==> src/rtl/rv32_div.sv <==
// Multi-cycle RV32M divider (DIV/DIVU/REM/REMU) using restoring division on operand magnitudes.
// Signs are reapplied in FIXUP; divide-by-zero and signed overflow bypass the iteration loop.
//
// state | meaning
// IDLE  | waiting for start_in
// CALC  | 32 restoring-division steps, one per non-stalled edge
// FIXUP | sign correction / special-case select, registers result_out
// DONE  | result valid, done_out high
module rv32_div (
    input  logic        clk,
    input  logic        reset,
    input  logic        stall_in,
    input  logic        start_in,
    input  logic [1:0]  op_in,
    input  logic [31:0] rs1_value_in,
    input  logic [31:0] rs2_value_in,
    output logic        busy_out,
    output logic        done_out,
    output logic [31:0] result_out
);

    typedef enum logic [1:0] {IDLE, CALC, FIXUP, DONE} state_t;

    state_t      state, state_nxt;
    logic [4:0]  cnt;
    logic [1:0]  op_r;
    logic [31:0] dvd;
    logic [31:0] dvs;
    logic [32:0] rem;
    logic        neg_q, neg_r, div0, ovf;

    logic        signed_op, a_neg, b_neg, in_div0, in_ovf, in_special, accept;
    logic [31:0] a_mag, b_mag;
    logic [32:0] rem_sh, diff;
    logic        q_bit;
    logic [31:0] fix_result;

    always_comb begin
        signed_op  = ~op_in[0];
        a_neg      = signed_op & rs1_value_in[31];
        b_neg      = signed_op & rs2_value_in[31];
        a_mag      = a_neg ? (32'd0 - rs1_value_in) : rs1_value_in;
        b_mag      = b_neg ? (32'd0 - rs2_value_in) : rs2_value_in;
        in_div0    = (rs2_value_in == 32'd0);
        in_ovf     = signed_op && (rs1_value_in == 32'h8000_0000) && (rs2_value_in == 32'hFFFF_FFFF);
        in_special = in_div0 | in_ovf;
        accept     = (state == IDLE) && start_in && !stall_in;
    end

    // dvd doubles as the quotient: dividend bits leave at the top as quotient bits enter at the bottom.
    always_comb begin
        rem_sh = {rem[31:0], dvd[31]};
        diff   = rem_sh - {1'b0, dvs};
        q_bit  = ~diff[32];
    end

    always_comb begin
        fix_result = 32'd0;
        if (div0)
            fix_result = op_r[1] ? dvd : 32'hFFFF_FFFF;
        else if (ovf)
            fix_result = op_r[1] ? 32'd0 : 32'h8000_0000;
        else if (op_r[1])
            fix_result = neg_r ? (32'd0 - rem[31:0]) : rem[31:0];
        else
            fix_result = neg_q ? (32'd0 - dvd) : dvd;
    end

    always_ff @(posedge clk or posedge reset) begin
        if (reset)
            state <= IDLE;
        else
            state <= state_nxt;
    end

    always_comb begin
        state_nxt = state;
        if (!stall_in) begin
            case (state)
                IDLE:    if (accept) state_nxt = in_special ? FIXUP : CALC;
                CALC:    if (cnt == 5'd0) state_nxt = FIXUP;
                FIXUP:   state_nxt = DONE;
                DONE:    state_nxt = IDLE;
                default: state_nxt = IDLE;
            endcase
        end
    end

    always_ff @(posedge clk or posedge reset) begin
        if (reset) begin
            cnt        <= 5'd0;
            op_r       <= 2'd0;
            dvd        <= 32'd0;
            dvs        <= 32'd0;
            rem        <= 33'd0;
            neg_q      <= 1'b0;
            neg_r      <= 1'b0;
            div0       <= 1'b0;
            ovf        <= 1'b0;
            result_out <= 32'd0;
        end else if (!stall_in) begin
            case (state)
                IDLE: begin
                    if (accept) begin
                        op_r  <= op_in;
                        div0  <= in_div0;
                        ovf   <= in_ovf;
                        neg_q <= a_neg ^ b_neg;
                        neg_r <= a_neg;
                        cnt   <= in_special ? 5'd0 : 5'd31;
                        // Special cases keep raw rs1 so REM/REMU by zero can return it untouched.
                        dvd   <= in_special ? rs1_value_in : a_mag;
                        dvs   <= b_mag;
                        rem   <= 33'd0;
                    end
                end
                CALC: begin
                    rem <= q_bit ? diff : rem_sh;
                    dvd <= {dvd[30:0], q_bit};
                    cnt <= cnt - 5'd1;
                end
                FIXUP: result_out <= fix_result;
                default: ;
            endcase
        end
    end

    assign busy_out = (state != IDLE);
    assign done_out = (state == DONE);

endmodule

==> config.mk <==
export PLATFORM = asap7
export DESIGN_NAME = rv32_div
export DESIGN_NICKNAME = d
export VERILOG_FILES = /design/src/rtl/rv32_div.sv
export SDC_FILE = /design/constraint.sdc
export NUM_CORES = 1
export LEC_CHECK = 0
export BUFFER_PORTS_ARGS = -buffer_cell BUFx2_ASAP7_75t_R
export CAP_MARGIN = 10
export CORE_MARGIN = 1
export CORE_UTILIZATION = 35
export CORNER = TC
export DETAILED_ROUTE_END_ITERATION = 8
export PLACE_DENSITY = 0.59
export SETUP_SLACK_MARGIN = 40.0
export SLEW_MARGIN = 15
export SYNTH_ARGS = -nofsm -noshare
export SYNTH_HDL_FRONTEND = slang
export SYNTH_SLANG_ARGS = --single-unit
export TNS_END_PERCENT = 10
==> constraint.sdc <==
# times in ps, capacitances in fF
create_clock -name clk -period 560 [get_ports clk]
set_input_delay 112 -clock clk [delete_from_list [all_inputs] [get_ports clk]]
set_output_delay 112 -clock clk [all_outputs]
set_load 5 [all_outputs]
==> asap7_excerpts/config.mk <==
# Excerpt of asap7/config.mk
# The design's config.mk overrides what is set with ?=.
export DONT_USE_CELLS          = *x1p*_ASAP7* *xp*_ASAP7*
export DONT_USE_CELLS          += SDF* ICG*
export PLACE_DENSITY ?= 0.60
export MIN_ROUTING_LAYER       ?= M2
export MIN_CLK_ROUTING_LAYER   ?= M4
export MAX_ROUTING_LAYER       ?= M7
==> asap7_excerpts/tech.lef <==
# Excerpt of asap7/lef/asap7_tech_1x_201209.lef
LAYER M1
  TYPE ROUTING ;
  DIRECTION VERTICAL ;
  PITCH 0.036 ;
  WIDTH 0.018 ;
END M1
LAYER M2
  TYPE ROUTING ;
  DIRECTION HORIZONTAL ;
  WIDTH 0.018 ;
  PITCH 0.045 0.036 ;
END M2
LAYER M3
  TYPE ROUTING ;
  DIRECTION VERTICAL ;
  PITCH 0.036 ;
  WIDTH 0.018 ;
END M3
LAYER M4
  TYPE ROUTING ;
  DIRECTION HORIZONTAL ;
  PITCH 0.048 ;
  WIDTH 0.024 ;
END M4
LAYER M5
  TYPE ROUTING ;
  DIRECTION VERTICAL ;
  PITCH 0.048 ;
  WIDTH 0.024 ;
END M5
LAYER M6
  TYPE ROUTING ;
  DIRECTION HORIZONTAL ;
  PITCH 0.064 ;
  WIDTH 0.032 ;
END M6
LAYER M7
  TYPE ROUTING ;
  DIRECTION VERTICAL ;
  PITCH 0.064 ;
  WIDTH 0.032 ;
  TYPE ROUTING ;
  DIRECTION VERTICAL ;
END M7
# Excerpt of asap7/lef/asap7sc7p5t_28_R_1x_220121a.lef
SITE asap7sc7p5t
  CLASS CORE ;
  SIZE 0.054 BY 0.270 ;
END asap7sc7p5t
==> asap7_excerpts/setRC.tcl <==
# Excerpt of asap7/setRC.tcl
# kohm/um and fF/um, for estimates until the routed wires are extracted.
set_layer_rc -layer M2 -resistance 4.62311E-02 -capacitance 1.84542E-01
set_layer_rc -layer M3 -resistance 3.63251E-02 -capacitance 1.53955E-01
set_layer_rc -layer M4 -resistance 2.03083E-02 -capacitance 1.89434E-01
set_layer_rc -layer M5 -resistance 1.93005E-02 -capacitance 1.71593E-01
set_layer_rc -layer M6 -resistance 1.18619E-02 -capacitance 1.76146E-01
set_layer_rc -layer M7 -resistance 1.25311E-02 -capacitance 1.47030E-01
set_wire_rc -signal -resistance 3.23151E-02 -capacitance 1.73323E-01
set_wire_rc -clock -resistance 5.13971E-02 -capacitance 1.44549E-01
==> asap7_excerpts/cells.lib <==
/* An excerpt, not the whole library; the values are those that the flow read. It holds, for a
   selection of cell families, the type with the most instances after synthesis of run 1. It also
   covers part of the worst setup path after layout of run 1. Some of that path's arcs have their
   delay table, in full. Where several tables fit an arc's edges, the slowest sets its delay; tables
   that set no delay on this path are left out. All files have the units and conditions of the
   first. Everything else is left out. */
/* asap7/lib/NLDM/asap7sc7p5t_AO_RVT_TT_nldm_211120.lib.gz */
library (asap7sc7p5t_AO_RVT_TT_nldm_211120) {
  delay_model : table_lookup;
  capacitive_load_unit (1,ff);
  leakage_power_unit : "1pW";
  time_unit : "1ps";
  voltage_unit : "1V";
  nom_temperature : 25;
  nom_voltage : 0.7;
  operating_conditions (PVT_0P7V_25C) {
    process : 1;
    temperature : 25;
    voltage : 0.7;
  }
  cell (AO21x1_ASAP7_75t_R) {
    area : 0.08748;
    leakage_power () {
      value : 121.333;
    }
    pin (Y) {
      direction : output;
      function : "(A1 * A2) + (B)";
      max_capacitance : 46.08;
    }
    pin (A1) {
      direction : input;
      capacitance : 0.556025;
      rise_capacitance : 0.556025;
      fall_capacitance : 0.547479;
    }
    pin (A2) {
      direction : input;
      capacitance : 0.57002;
      rise_capacitance : 0.57002;
      fall_capacitance : 0.56961;
    }
    pin (B) {
      direction : input;
      capacitance : 0.570737;
      rise_capacitance : 0.56451;
      fall_capacitance : 0.570737;
    }
  }
}
/* asap7/lib/NLDM/asap7sc7p5t_INVBUF_RVT_TT_nldm_220122.lib.gz */
library (asap7sc7p5t_INVBUF_RVT_TT_nldm_211120) {
  cell (INVx1_ASAP7_75t_R) {
    area : 0.04374;
    leakage_power () {
      value : 51.1588;
    }
    pin (Y) {
      direction : output;
      function : "!A";
      max_capacitance : 46.08;
    }
    pin (A) {
      direction : input;
      capacitance : 0.619928;
      rise_capacitance : 0.619928;
      fall_capacitance : 0.619647;
    }
  }
}
/* asap7/lib/NLDM/asap7sc7p5t_OA_RVT_TT_nldm_211120.lib.gz */
library (asap7sc7p5t_OA_RVT_TT_nldm_211120) {
  cell (OA21x2_ASAP7_75t_R) {
    area : 0.10206;
    leakage_power () {
      value : 177.822;
    }
    pin (Y) {
      direction : output;
      function : "(A1 * B) + (A2 * B)";
      max_capacitance : 92.16;
    }
    pin (A1) {
      direction : input;
      capacitance : 0.554684;
      rise_capacitance : 0.547145;
      fall_capacitance : 0.554684;
    }
    pin (A2) {
      direction : input;
      capacitance : 0.584891;
      rise_capacitance : 0.583924;
      fall_capacitance : 0.584891;
    }
    pin (B) {
      direction : input;
      capacitance : 0.572654;
      rise_capacitance : 0.572654;
      fall_capacitance : 0.565111;
    }
  }
}
/* asap7/lib/NLDM/asap7sc7p5t_SEQ_RVT_TT_nldm_220123.lib */
library (asap7sc7p5t_SEQ_RVT_TT_nldm_220123) {
  lu_table_template (delay_template_7x7) {
    variable_1 : input_net_transition;
    variable_2 : total_output_net_capacitance;
  }
  cell (DFFASRHQNx1_ASAP7_75t_R) {
    area : 0.37908;
    leakage_power () {
      value : 288.555;
    }
    pin (QN) {
      direction : output;
      function : "IQN";
      max_capacitance : 46.08;
      timing () {
        related_pin : "CLK";
        timing_sense : non_unate;
        timing_type : rising_edge;
        cell_fall (delay_template_7x7) {
          index_1 ("5, 10, 20, 40, 80, 160, 320");
          index_2 ("0.72, 1.44, 2.88, 5.76, 11.52, 23.04, 46.08");
          values ( \
            "52.3163, 58.133, 67.2161, 80.6453, 102.26, 141.037, 216.121", \
            "54.0278, 59.8579, 68.9454, 82.3745, 103.994, 142.767, 217.848", \
            "57.3852, 63.2169, 72.3062, 85.7377, 107.359, 146.133, 221.215", \
            "63.0432, 68.8819, 77.9739, 91.4094, 113.046, 151.79, 226.828", \
            "71.2421, 77.1001, 86.1947, 99.6339, 121.274, 160.028, 235.072", \
            "82.509, 88.3227, 97.4044, 110.844, 132.466, 171.227, 246.26", \
            "97.6352, 103.419, 112.47, 125.896, 147.549, 186.348, 261.403" \
          );
        }
      }
    }
    pin (CLK) {
      direction : input;
      capacitance : 0.462899;
      rise_capacitance : 0.462899;
      fall_capacitance : 0.461096;
    }
    pin (D) {
      direction : input;
      capacitance : 0.561679;
      rise_capacitance : 0.561679;
      fall_capacitance : 0.558755;
    }
    pin (RESETN) {
      direction : input;
      capacitance : 0.73979;
      rise_capacitance : 0.73979;
      fall_capacitance : 0.737324;
    }
    pin (SETN) {
      direction : input;
      capacitance : 1.07945;
      rise_capacitance : 1.07724;
      fall_capacitance : 1.07945;
    }
    ff (IQN,IQNN) {
      clear : "!SETN";
      clocked_on : "CLK";
      next_state : "!D";
      preset : "!RESETN";
    }
  }
}
/* asap7/lib/NLDM/asap7sc7p5t_SIMPLE_RVT_TT_nldm_211120.lib.gz */
library (asap7sc7p5t_SIMPLE_RVT_TT_nldm_211120) {
  lu_table_template (delay_template_7x7_x1) {
    variable_1 : input_net_transition;
    variable_2 : total_output_net_capacitance;
  }
  cell (FAx1_ASAP7_75t_R) {
    area : 0.20412;
    pin (CON) {
      direction : output;
      function : "(!A * !B) + (!A * !CI) + (!B * !CI)";
      max_capacitance : 46.08;
      timing () {
        related_pin : "B";
        timing_sense : negative_unate;
        timing_type : combinational;
        when : "(A * !CI)";
        cell_fall (delay_template_7x7_x1) {
          index_1 ("5, 10, 20, 40, 80, 160, 320");
          index_2 ("0.72, 1.44, 2.88, 5.76, 11.52, 23.04, 46.08");
          values ( \
            "15.7231, 19.987, 28.323, 44.902, 77.5839, 142.936, 273.584", \
            "17.213, 21.5257, 29.8683, 46.3445, 79.1038, 144.464, 275.067", \
            "20.4718, 24.7767, 33.1976, 49.7263, 82.5857, 147.902, 278.431", \
            "26.1427, 31.0518, 39.6323, 56.3047, 89.08, 154.502, 285.005", \
            "34.0301, 40.6195, 51.7009, 69.926, 102.826, 168.187, 298.465", \
            "44.0938, 53.0143, 67.971, 91.7426, 129.305, 194.483, 325.21", \
            "56.9981, 68.8583, 88.4316, 121.075, 171.821, 248.868, 379.716" \
          );
        }
      }
    }
    pin (SN) {
      direction : output;
      function : "(A * B * !CI) + (A * !B * CI) + (!A * B * CI) + (!A * !B * !CI)";
      max_capacitance : 46.08;
    }
    pin (A) {
      direction : input;
      capacitance : 1.82696;
      rise_capacitance : 1.82329;
      fall_capacitance : 1.82696;
    }
    pin (B) {
      direction : input;
      capacitance : 1.99671;
      rise_capacitance : 1.99586;
      fall_capacitance : 1.99671;
    }
    pin (CI) {
      direction : input;
      capacitance : 1.49446;
      rise_capacitance : 1.4923;
      fall_capacitance : 1.49446;
    }
  }
  cell (XNOR2x2_ASAP7_75t_R) {
    area : 0.16038;
    leakage_power () {
      value : 236.537;
    }
    pin (Y) {
      direction : output;
      function : "(A * B) + (!A * !B)";
      max_capacitance : 92.16;
    }
    pin (A) {
      direction : input;
      capacitance : 0.972655;
      rise_capacitance : 0.968393;
      fall_capacitance : 0.972655;
    }
    pin (B) {
      direction : input;
      capacitance : 0.940348;
      rise_capacitance : 0.940348;
      fall_capacitance : 0.83577;
    }
  }
}
; Word-level counts from Yosys, hierarchy flattened
; Index checks and enable logic that the tools add are counted.
[op_classes]
add_sub_neg = 6
n_reduce_logical = 14
bitwise_logic = 7
muxes = 22
eq_ne = 7
[ops]
columns = operator, n
row1 = $mux W32, 13
row2 = $pmux W32 S2, 2
row3 = $sub A1 B32 Y32 const A, 4
row4 = $eq A32 B32 Y1 const B, 2
row5 = $sub A33 B32 Y33, 1
row6 = $logic_not A32 Y1, 1
row7 = $mux W5, 2
row8 = $pmux W5 S2, 1
row9 = $reduce_and A3 Y1, 3
row10 = $pmux W2 S4, 1
row11 = $mux W2, 3
row12 = $logic_not A5 Y1, 1
row13 = $sub A5 B1 Y5 const B, 1
row14 = $eq A2 B2 Y1 const B, 2
row15 = $logic_and A1 B1 Y1, 4
row16 = $ne A2 B2 Y1 const B, 2
row17 = $reduce_bool A2 Y1, 2
row18 = $not A1 Y1, 3
row19 = $and A1 B1 Y1, 2
row20 = $eq A2 B1 Y1 const B, 1
row21 = $logic_not A2 Y1, 1
row22 = $reduce_and A2 Y1, 1
row23 = $logic_not A1 Y1, 1
row24 = $or A1 B1 Y1, 1
row25 = $xor A1 B1 Y1, 1
[word_totals]
reg_bits = 141
inputBits = 70

; Longest topological paths before layout
; Gate-level depths: netlist of run 1.
[depth]
depth_word = 7
mapped_depth = 15
ltp_nobuf = 14

; Worst setup path after synthesis of run 1
; OpenSTA, ideal clock, no wires.
[synth_timing]
kind = input-to-reg
startpoint = in rs1_value_in[4]
endpoint = reg dvd[11]
arrival_time_ps = 543.5
cell_stages = 12
path_slack_ps = -11.6
path_buffers = 1
setup_time_ps = 28.1
path_cell_list = OR5x1 -> OR5x1 -> OR3x1 -> OR5x1 -> OR3x1 -> OR4x1 -> AND4x1 -> BUFx3 -> AND2x2 -> XNOR2x1 -> AO221x1 -> OAI21x1
[synth_via]
elab_chain_len = 7
elab_cells_between_ends = 9
classes_between = add/sub: 1 / eq/ne: 1 / mux: 4 / bitwise: 1 / reduce/logical: 2
[synth_lines]
columns = element, line_no
row1 = start: declaration, 15  ; input logic [31:0] rs1_value_in,
row2 = branches (longest 4 deep; another with $sub A1 B32 Y32), --
row3 = $mux W32 *, 112  ; dvd <= in_special ? rs1_value_in : a_mag;
row4 = $mux W32 *, 104  ; if (accept) begin
row5 = $pmux W32 S2 *, 102  ; case (state)
row6 = end signal: assignment, 112
row7 = end signal: assignment, 119  ; dvd <= {dvd[30:0], q_bit};
row8 = end: declaration, 27  ; logic [31:0] dvd;
; Every way passes the cells marked *. The select of a mux whose other input is x is not followed.
; A chain may end at the register's enable or synchronous reset.

; Worst setup path in the final report of run 1
[layout_timing]
startpoint = reg rem[0]
endpoint = reg rem[18]
[layout_via]
elab_chain_len = 3
[layout_lines]
columns = element, line_no
row1 = start: declaration, 29  ; logic [32:0] rem;
row2 = start signal: assignment, 118  ; rem <= q_bit ? diff : rem_sh;
row3 = $sub A33 B32 Y33, 53  ; diff = rem_sh - {1'b0, dvs};
row4 = $mux W32, 118
row5 = $pmux W32 S2, 102
; No other way between the ends.

; The excerpt's cells in the synthesized netlist of run 1
[synth_cells_by_type]
columns = cell_type, n, total_area_um2
row1 = DFFASRHQNx1, 140, 53.071
row2 = AO21x1, 128, 11.197
row3 = INVx1, 117, 5.118
row4 = XNOR2x2, 116, 18.604
row5 = OA21x2, 100, 10.206
row6 = FAx1, 1, 0.204
row7 = other types (30), 785, 83.660
row8 = total, 1387, 182.060

; Cell delays on the worst setup path of the routed design of run 1
; Extracted parasitics: loads include the wires, and delays are computed at the effective capacitance, not at the whole load.
[layout_path_start]
kind = reg-to-reg
launch_clk_at_ps = 79.3
[layout_arcs]
columns = cell_type, pins, edges, wire_delay_in_ps, input_slew_ps, load_fF, cell_delay_ps
row1 = DFFASRHQNx1, CLK -> QN, rise -> fall, 0.0, 12.7, 3.38, 72.0
row2 = INVx2, A -> Y, fall -> rise, 0.3, 42.3, 3.29, 21.5
row3 = FAx1, B -> CON, rise -> fall, 0.2, 25.2, 1.80, 28.5
row4 = INVx1, A -> Y, fall -> rise, 0.2, 41.2, 1.04, 18.1
row5 = MAJx2, C -> Y, rise -> rise, 0.1, 20.1, 2.38, 29.2
row6 = AOI211x1, A2 -> Y, rise -> fall, 0.3, 18.1, 0.68, 18.7
row7 = AO21x1, B -> Y, fall -> fall, 0.1, 21.3, 4.07, 36.8
row8 = NAND2x2, A -> Y, fall -> rise, 0.9, 33.5, 4.16, 25.7
row9 = AND3x1, A -> Y, rise -> rise, 1.2, 30.3, 2.33, 36.2
row10 = OR3x1, A -> Y, rise -> rise, 0.6, 27.4, 1.81, 23.8
row11 = AND3x2, C -> Y, rise -> rise, 0.2, 19.7, 6.42, 43.6
row12 = BUFx6f, A -> Y, rise -> rise, 0.6, 37.4, 15.89, 30.1
row13 = OR2x6, A -> Y, rise -> rise, 9.1, 41.3, 5.77, 33.0
row14 = AND2x2, A -> Y, rise -> rise, 2.1, 17.6, 4.26, 28.9
row15 = AO21x1, A2 -> Y, rise -> rise, 0.4, 26.8, 0.64, 22.2
[layout_capture]
arrival_time_ps = 563.6
required_ps = 618.4
path_slack_ps = 54.8

==> flow_summary.ini, run 1 <==
[run_status]
status = finished clean

[clock_tree]
cts_tree = built
cts_sinks = 140
cts_buffer_depth = 2
postCtsSetupRepairBufs = 0
clock_latency_ps = 80
clkTransAtPathRegs_ps = 13
htreeDepth = 4
cts_root_buffer = BUFx8
numCtsBuffers = 17

[power]
power_frac_clock_pct = 18.2
combPwrFrac_pct = 53.0
leakage_nw = 171.2
sequentialPowerShare_pct = 28.8
power_density_nw_per_um2 = 10230
peakVddDrop_mv = 3.271
power_mw = 2.121
intPower_mw = 1.235
netSwitchingFraction_pct = 41.76
power.switching_uw = 885.7

[worst_setup_path]
endpoint_kind = register
worst_path_most_repeated_cell = AO21x1
crit_slowest_cell = DFFASRHQNx1
cp_cell_sequence = INVx2, FAx1, INVx1, MAJx2, AOI211x1, AO21x1, NAND2x2, AND3x1, OR3x1, AND3x2, BUFx6f, OR2x6, AND2x2, AO21x1
critPathTopFamily = simple AND/OR/NAND/NOR gates
cp_slowest_stage_delay_ps = 72
cp.arrival_ps = 564
cp-start-kind = register
r2r_start = rem[0]$_DFFE_PP0P_
worstPathBufferInverterCount = 3
crit_required_ps = 618
worstPathMaxFanout = 20
r2r_slack_ps = 55
path_class = register to register
crit_start = rem[0]$_DFFE_PP0P_

[routing]
wl_m2_mm = 1.823
wl_m3_mm = 2.326
drt_wl_total_mm = 4.592
wire_per_inst_um = 2.551
drt_iter0_drc = 352
postRouteAntennaNets = 0
dr.pass1.iters = 4
dr_wl_m4_um = 302
drcViolationCount = 0
viasPerCell = 7.767
num_vias = 13980

[sta]
tightest_slew_ps = 252.5
slew_headroom_pct = 21.10
drv_slew = 0
fin_skew_ps = 6.662
min_period_ps = 505.2
hold_viol_final = 0
finalSetupTns_ps = 0
period_share_pct = 90.21
rsz0062_at_grt = no
setup_viol_count_final = 0
fmax_mhz = 1979

[synth]
synth_cell_types = 36
avgSynthCellArea_um2 = 0.1313
synthArstFlopShare_pct = 100.0
yosysSeqAreaShare_pct = 29.15
syn-instance-count = 1387
syn_area_um2 = 182.1
ys_warn_count = 1
ys_ff_latch = 140
ys.flop_type = DFFASRHQNx1

[global_routing]
top_usage_layer = M2
grt-ovfl-total = 0
use_m2_pct = 21.09
grt_pass1_wl_mm = 6.957
grt_pass1_vias = 12520
use_m3_pct = 18.60
grt_usage_pct = 8.992
grt_use_m4_pct = 1.504
grt_max_degree = 69

[finish]
layout_common_cells = 140 x DFFASRHQNx1, 140 x TIEHIx1, 128 x AO21x1
n_antenna_cell = 0
syn2layout_area_growth_pct = 13.89
drive_gt1_share_pct = 38.17
finalNetCount = 1690

[floorplan]
boundaryPins = 104
coreArea_um2 = 515.6
start_util_pct = 35.31
die_y_um = 24.81
die_area_um2 = 615.4
fp.dieW_um = 24.81
rows = 84

[flow_run]
drv_cap = 0

[placement]
gp_congestion = 0.5700
io_buffer_count = 103
hpwl_mm = 3.604

[min_path]
hold_path_class = primary input to asynchronous set/reset pin
routing by layer:
metal | share of wire, % | vias up
M7 | 0 | -
M6 | 0 | 0
M5 | 3.0 | 0
M4 | 6.6 | 104
M3 | 51 | 661
M2 | 40 | 8039
M1 | - | 5177
final timing paths:
kind | cells past startpoint | to
setup / recovery | 14 | rem[18]$_DFFE_PP0P_
hold / removal | 2 | rem[26]$_DFFE_PP0P_
setup reg to reg | 14 | rem[18]$_DFFE_PP0P_
hold reg to reg | 1 | result_out[7]$_DFFE_PP0P_
max in group asynchronous | 3 | rem[20]$_DFFE_PP0P_
min in group clk | 1 | result_out[7]$_DFFE_PP0P_
cells in the mapped netlist (10+ instances only):
library cell | instances | area share (%)
AOI21x1 | 44 | 2.8
OA21x2 | 100 | 5.6
NOR2x1 | 25 | 1.2
MAJx2 | 21 | 1.5
AND4x1 | 18 | 1.0
AO221x1 | 46 | 3.7
XNOR2x2 | 116 | 10
XNOR2x1 | 30 | 2.9
NAND2x1 | 73 | 3.5
AO21x1 | 128 | 6.2
AND2x2 | 82 | 3.9
INVx1 | 117 | 2.8
AO32x1 | 32 | 2.1
OAI21x1 | 48 | 3.1
XOR2x2 | 32 | 2.8
BUFx2 | 90 | 3.6
OA211x2 | 43 | 2.8
AND5x1 | 10 | 0.64
OR3x1 | 62 | 3.0
DFFASRHQNx1 | 140 | 29
OR2x2 | 16 | 0.77
AND3x1 | 70 | 3.4
repair_timing:
item,4_1_cts,5_1_grt
resized for setup,1,6
endpoints found under the setup margin,8,24
hold buffers,0,0
metrics by stage:
step                      worst slack (ps)  area, um^2  hold WS [ps]  instances  util (%)
after floorplan                      5.422       188.1         55.21       1526         -
after global placement               7.624       199.8         58.33       1768     38.75
after detailed placement             3.874       199.8         58.61       1768     38.75
after CTS                            34.06       207.0         48.93       1800     40.14
after global routing                 39.50       207.4         46.00       1800     40.22
final                                54.81       207.4         46.00       1800     40.22
registers in the layout, indices dropped and copies added (netlist names):
name        cells
neg_q           1
result_out     32
cnt             5
neg_r           1
dvs            32
rem            32
div0            1
state           2
ovf             1
dvd            32
op_r            1
final cells by class:
type | instances | area (um^2)
Clock buffer | 24 | 6.459
Clock inverter | 8 | 0.6707
Fill cell | 2579 | 308.3
Inverter | 117 | 5.190
Multi-Input combinational cell | 1036 | 117.4
Sequential cell | 140 | 53.07
Tap cell | 168 | 4.899
Tie cell | 140 | 6.124
Timing Repair Buffer | 167 | 13.54
logic make-up (layout without fill, tap and decap cells):
group / after synthesis / in the layout / synth area share [%]
adders and majority gates: 22 / 22 / 1.626
other: 1 / 140 / 0.02402
AOI/OAI and AO/OA: 465 / 465 / 28.39
buffers and inverters: 210 / 316 / 6.559
DFF: 140 / 140 / 29.15
xor gates and xnor gates: 178 / 178 / 15.92
and+or+nand+nor: 371 / 371 / 18.33
power by group through the flow:
stage | logic [mW] | registers [mW] | clock network (mW)
after floorplan | 1.01 | 0.549 | 0
after global placement | 1.11 | 0.615 | 0
after detailed placement | 1.12 | 0.615 | 0
after CTS | 1.12 | 0.610 | 0.390
after global routing | 1.18 | 0.622 | 0.401
final | 1.12 | 0.611 | 0.387
Power figures use the tool's default switching activity.
==> run 2: changes to the inputs <==
--- a/config.mk
+++ b/config.mk
@@ -5,12 +5,15 @@
 export SDC_FILE = /design/constraint.sdc
 export NUM_CORES = 1
 export LEC_CHECK = 0
+export ABC_AREA = 1
 export BUFFER_PORTS_ARGS = -buffer_cell BUFx2_ASAP7_75t_R
 export CAP_MARGIN = 10
 export CORE_MARGIN = 1
 export CORE_UTILIZATION = 35
 export CORNER = TC
+export CTS_CLUSTER_DIAMETER = 50
 export DETAILED_ROUTE_END_ITERATION = 8
+export GPL_TIMING_DRIVEN = 0
 export PLACE_DENSITY = 0.59
 export SETUP_SLACK_MARGIN = 40.0
 export SLEW_MARGIN = 15
==> flow_summary.ini, run 2 <==
[routing]
wire_per_inst_um = 2.431
drt_wl_total_mm = 6.169
viasPerCell = 7.015
postRouteAntennaNets = 0
drt_iter0_drc = 306
dr.pass1.iters = 4
drcViolationCount = 0
num_vias = 17800

[worst_setup_path]
path_class = register to register
r2r_start = dvd[31]$_DFFE_PP0P_
reg2reg_depth = 15
worstPathMaxFanout = 10
r2r_slack_ps = 101
cp.arrival_ps = 519
cp-start-kind = register
endpoint_kind = register
crit_required_ps = 619
worst_r2r_endpoint = rem[15]$_DFFE_PP0P_

[placement]
placed_cell_area_um2 = 255.0
gp_congestion = 0.6074
dp_cells = 2506
hpwl_mm = 5.205
io_buffer_count = 102

[finish]
syn2layout_area_growth_pct = 12.42
finalNetCount = 2358
design_area_um2 = 262.5
mostFrequentLayoutCell = NAND2x1
multi_input_area_um2 = 160.6
post-route-util_pct = 39.73
drive_gt1_share_pct = 23.48
fill_cells = 3438
layout_common_cells = 285 x NAND2x1, 259 x INVx1, 252 x OAI21x1
final-seq-area_um2 = 53.07
instances_no_fill = 2538
n_antenna_cell = 0

[sta]
min_period_ps = 459.4
slew_headroom_pct = 62.48
finalSetupTns_ps = 0
fmax_mhz = 2177
tightest_slew_ps = 120.1
period_share_pct = 82.03
drv_slew = 0
setup_viol_count_final = 0
hold_viol_final = 0
fin_skew_ps = 12.06
rsz0062_at_grt = no

[min_path]
hold_path_class = primary input to asynchronous set/reset pin

[synth]
synth_commonest_cells = 285 x NAND2x1, 260 x INVx1, 252 x OAI21x1
ys.flop_type = DFFASRHQNx1
yosysSeqAreaShare_pct = 22.73
ys_warn_count = 1
synth.most_common_cell = NAND2x1
syn_area_um2 = 233.5
synth_top_area_share_pct = 22.73
synth_cell_types = 39
ys_ff_latch = 140
synth.area.top_cells = DFFASRHQNx1 23%, OAI21x1 13%, NAND2x1 11%, NOR2x1 9.3%, AOI21x1 5.8%
synthArstFlopShare_pct = 100.0
avgSynthCellArea_um2 = 0.1154
synth_top_area_cell = DFFASRHQNx1
syn-instance-count = 2024

[floorplan]
boundaryPins = 104
fp.dieW_um = 27.83
start_util_pct = 35.34
rows = 95
die_area_um2 = 774.3
coreArea_um2 = 660.7
die_y_um = 27.83

[power]
leakage_nw = 202.9
sequentialPowerShare_pct = 21.4
power_density_nw_per_um2 = 10230
netSwitchingFraction_pct = 49.94
combPwrFrac_pct = 63.8
peakVddDrop_mv = 3.417
intPower_mw = 1.345
power_mw = 2.686
power_frac_clock_pct = 14.8
power.switching_mw = 1.342

[flow_run]
drv_cap = 0

[clock_tree]
ctsResizeCount = 0
cts_buffer_depth = 2
clock_latency_ps = 88
htreeDepth = 4
hold_buffers = 0
cts_sinks = 140
clkTransAtPathRegs_ps = 13
cts_tree = built
postCtsSetupRepairBufs = 0
numCtsBuffers = 17
cts_root_buffer = BUFx8

[global_routing]
grt_usage_pct = 9.754
grt-ovfl-total = 0
grt_pass1_wl_mm = 9.278
grt_max_degree = 48
grt_pass1_vias = 16180

[run_status]
status = finished clean
==> run 2: changes by cell type after synthesis, moves of 37 or more <==
cell / change
NOR2x1: +223
NAND2x1: +212
OAI21x1: +204
INVx1: +143
XNOR2x2: -84
AOI21x1: +73
AO221x1: -46
OA211x2: -42
OA21x2: -38
NAND3x1: +37
==> run 2: final cells by class <==
type                    count  area share (%)
tie cells                 140           2.333
repair buffers            105           3.244
multi-input cells        1522           61.18
clock buffers              22           2.400
well taps                 238           2.644
clock inverters            10          0.4277
plain buffers              94           3.044
flip-flops and latches    140           20.22
inverters                 267           4.505
==> run 2: how the worst max path moves through the flow <==
stage / from / to / slack [ps] / depth (start not counted)
after floorplan: reset / cnt[0]$_DFFE_PP0P_ / 70 / 1
after global placement: reset / dvs[16]$_DFFE_PP0P_ / -86 / 2
after detailed placement: rs2_value_in[0] / dvd[11]$_DFFE_PP0P_ / 95 / 12
after CTS: dvd[31]$_DFFE_PP0P_ / rem[15]$_DFFE_PP0P_ / 106 / 14
after global routing: dvd[31]$_DFFE_PP0P_ / rem[11]$_DFFE_PP0P_ / 90 / 14
final: dvd[31]$_DFFE_PP0P_ / rem[15]$_DFFE_PP0P_ / 101 / 15
==> run 2: logic make-up (layout without fill, tap and decap cells) <==
| kind of cell | Yosys count | in the layout | share of synthesized area [%] |
|---|---|---|---|
| buffers and inverters | 361 | 498 | 8.468 |
| AND/OR/NAND/NOR | 831 | 831 | 34.18 |
| flip-flops | 140 | 140 | 22.73 |
| other | 1 | 140 | 0.01873 |
| XOR/XNOR | 101 | 101 | 6.963 |
| AO/OA/AOI/OAI | 589 | 589 | 27.55 |
| adder cells (fa/ha/maj) | 1 | 1 | 0.08743 |
==> run 2: worst max-delay path, cell delays in order (launching register included) <==
cell	delay (ps)
DFFASRHQNx1	79
INVx1	38
NOR2x1	25
INVx1	17
FAx1	34
INVx1	26
OAI21x1	13
AOI21x1	18
NAND2x1	19
AOI21x1	16
OAI21x1	24
NAND3x1	18
NAND2x2	34
BUFx6f	35
AOI21x1	18
OAI21x1	15
==> run 2: metrics by stage <==
stage	setup slack (ps)	hold WS [ps]
CTS	105.9	40.37
global route	89.51	37.41
detailed placement	94.60	57.06
floorplan	69.56	54.75
global placement	-86.48	56.90
finish	100.6	38.88
==> run 2: power groups by stage <==
| stage | clock (mW) | combinational [mW] | sequential (mW) |
|---|---|---|---|
| finish | 0.398 | 1.71 | 0.575 |
| global route | 0.413 | 1.79 | 0.583 |
| CTS | 0.401 | 1.71 | 0.572 |
| detailed placement | 0 | 1.71 | 0.577 |
| global placement | 0 | 1.69 | 0.578 |
| floorplan | 0 | 1.47 | 0.541 |
==> run 2: routing by layer <==
metal	wire length, um	GRT usage (%)	share of wire (%)
M7	0	0	0
M2	2560	23.88	41
M3	3086	20.03	50
M6	0	0	0
M4	416	1.621	6.7
M5	105	1.792	1.7
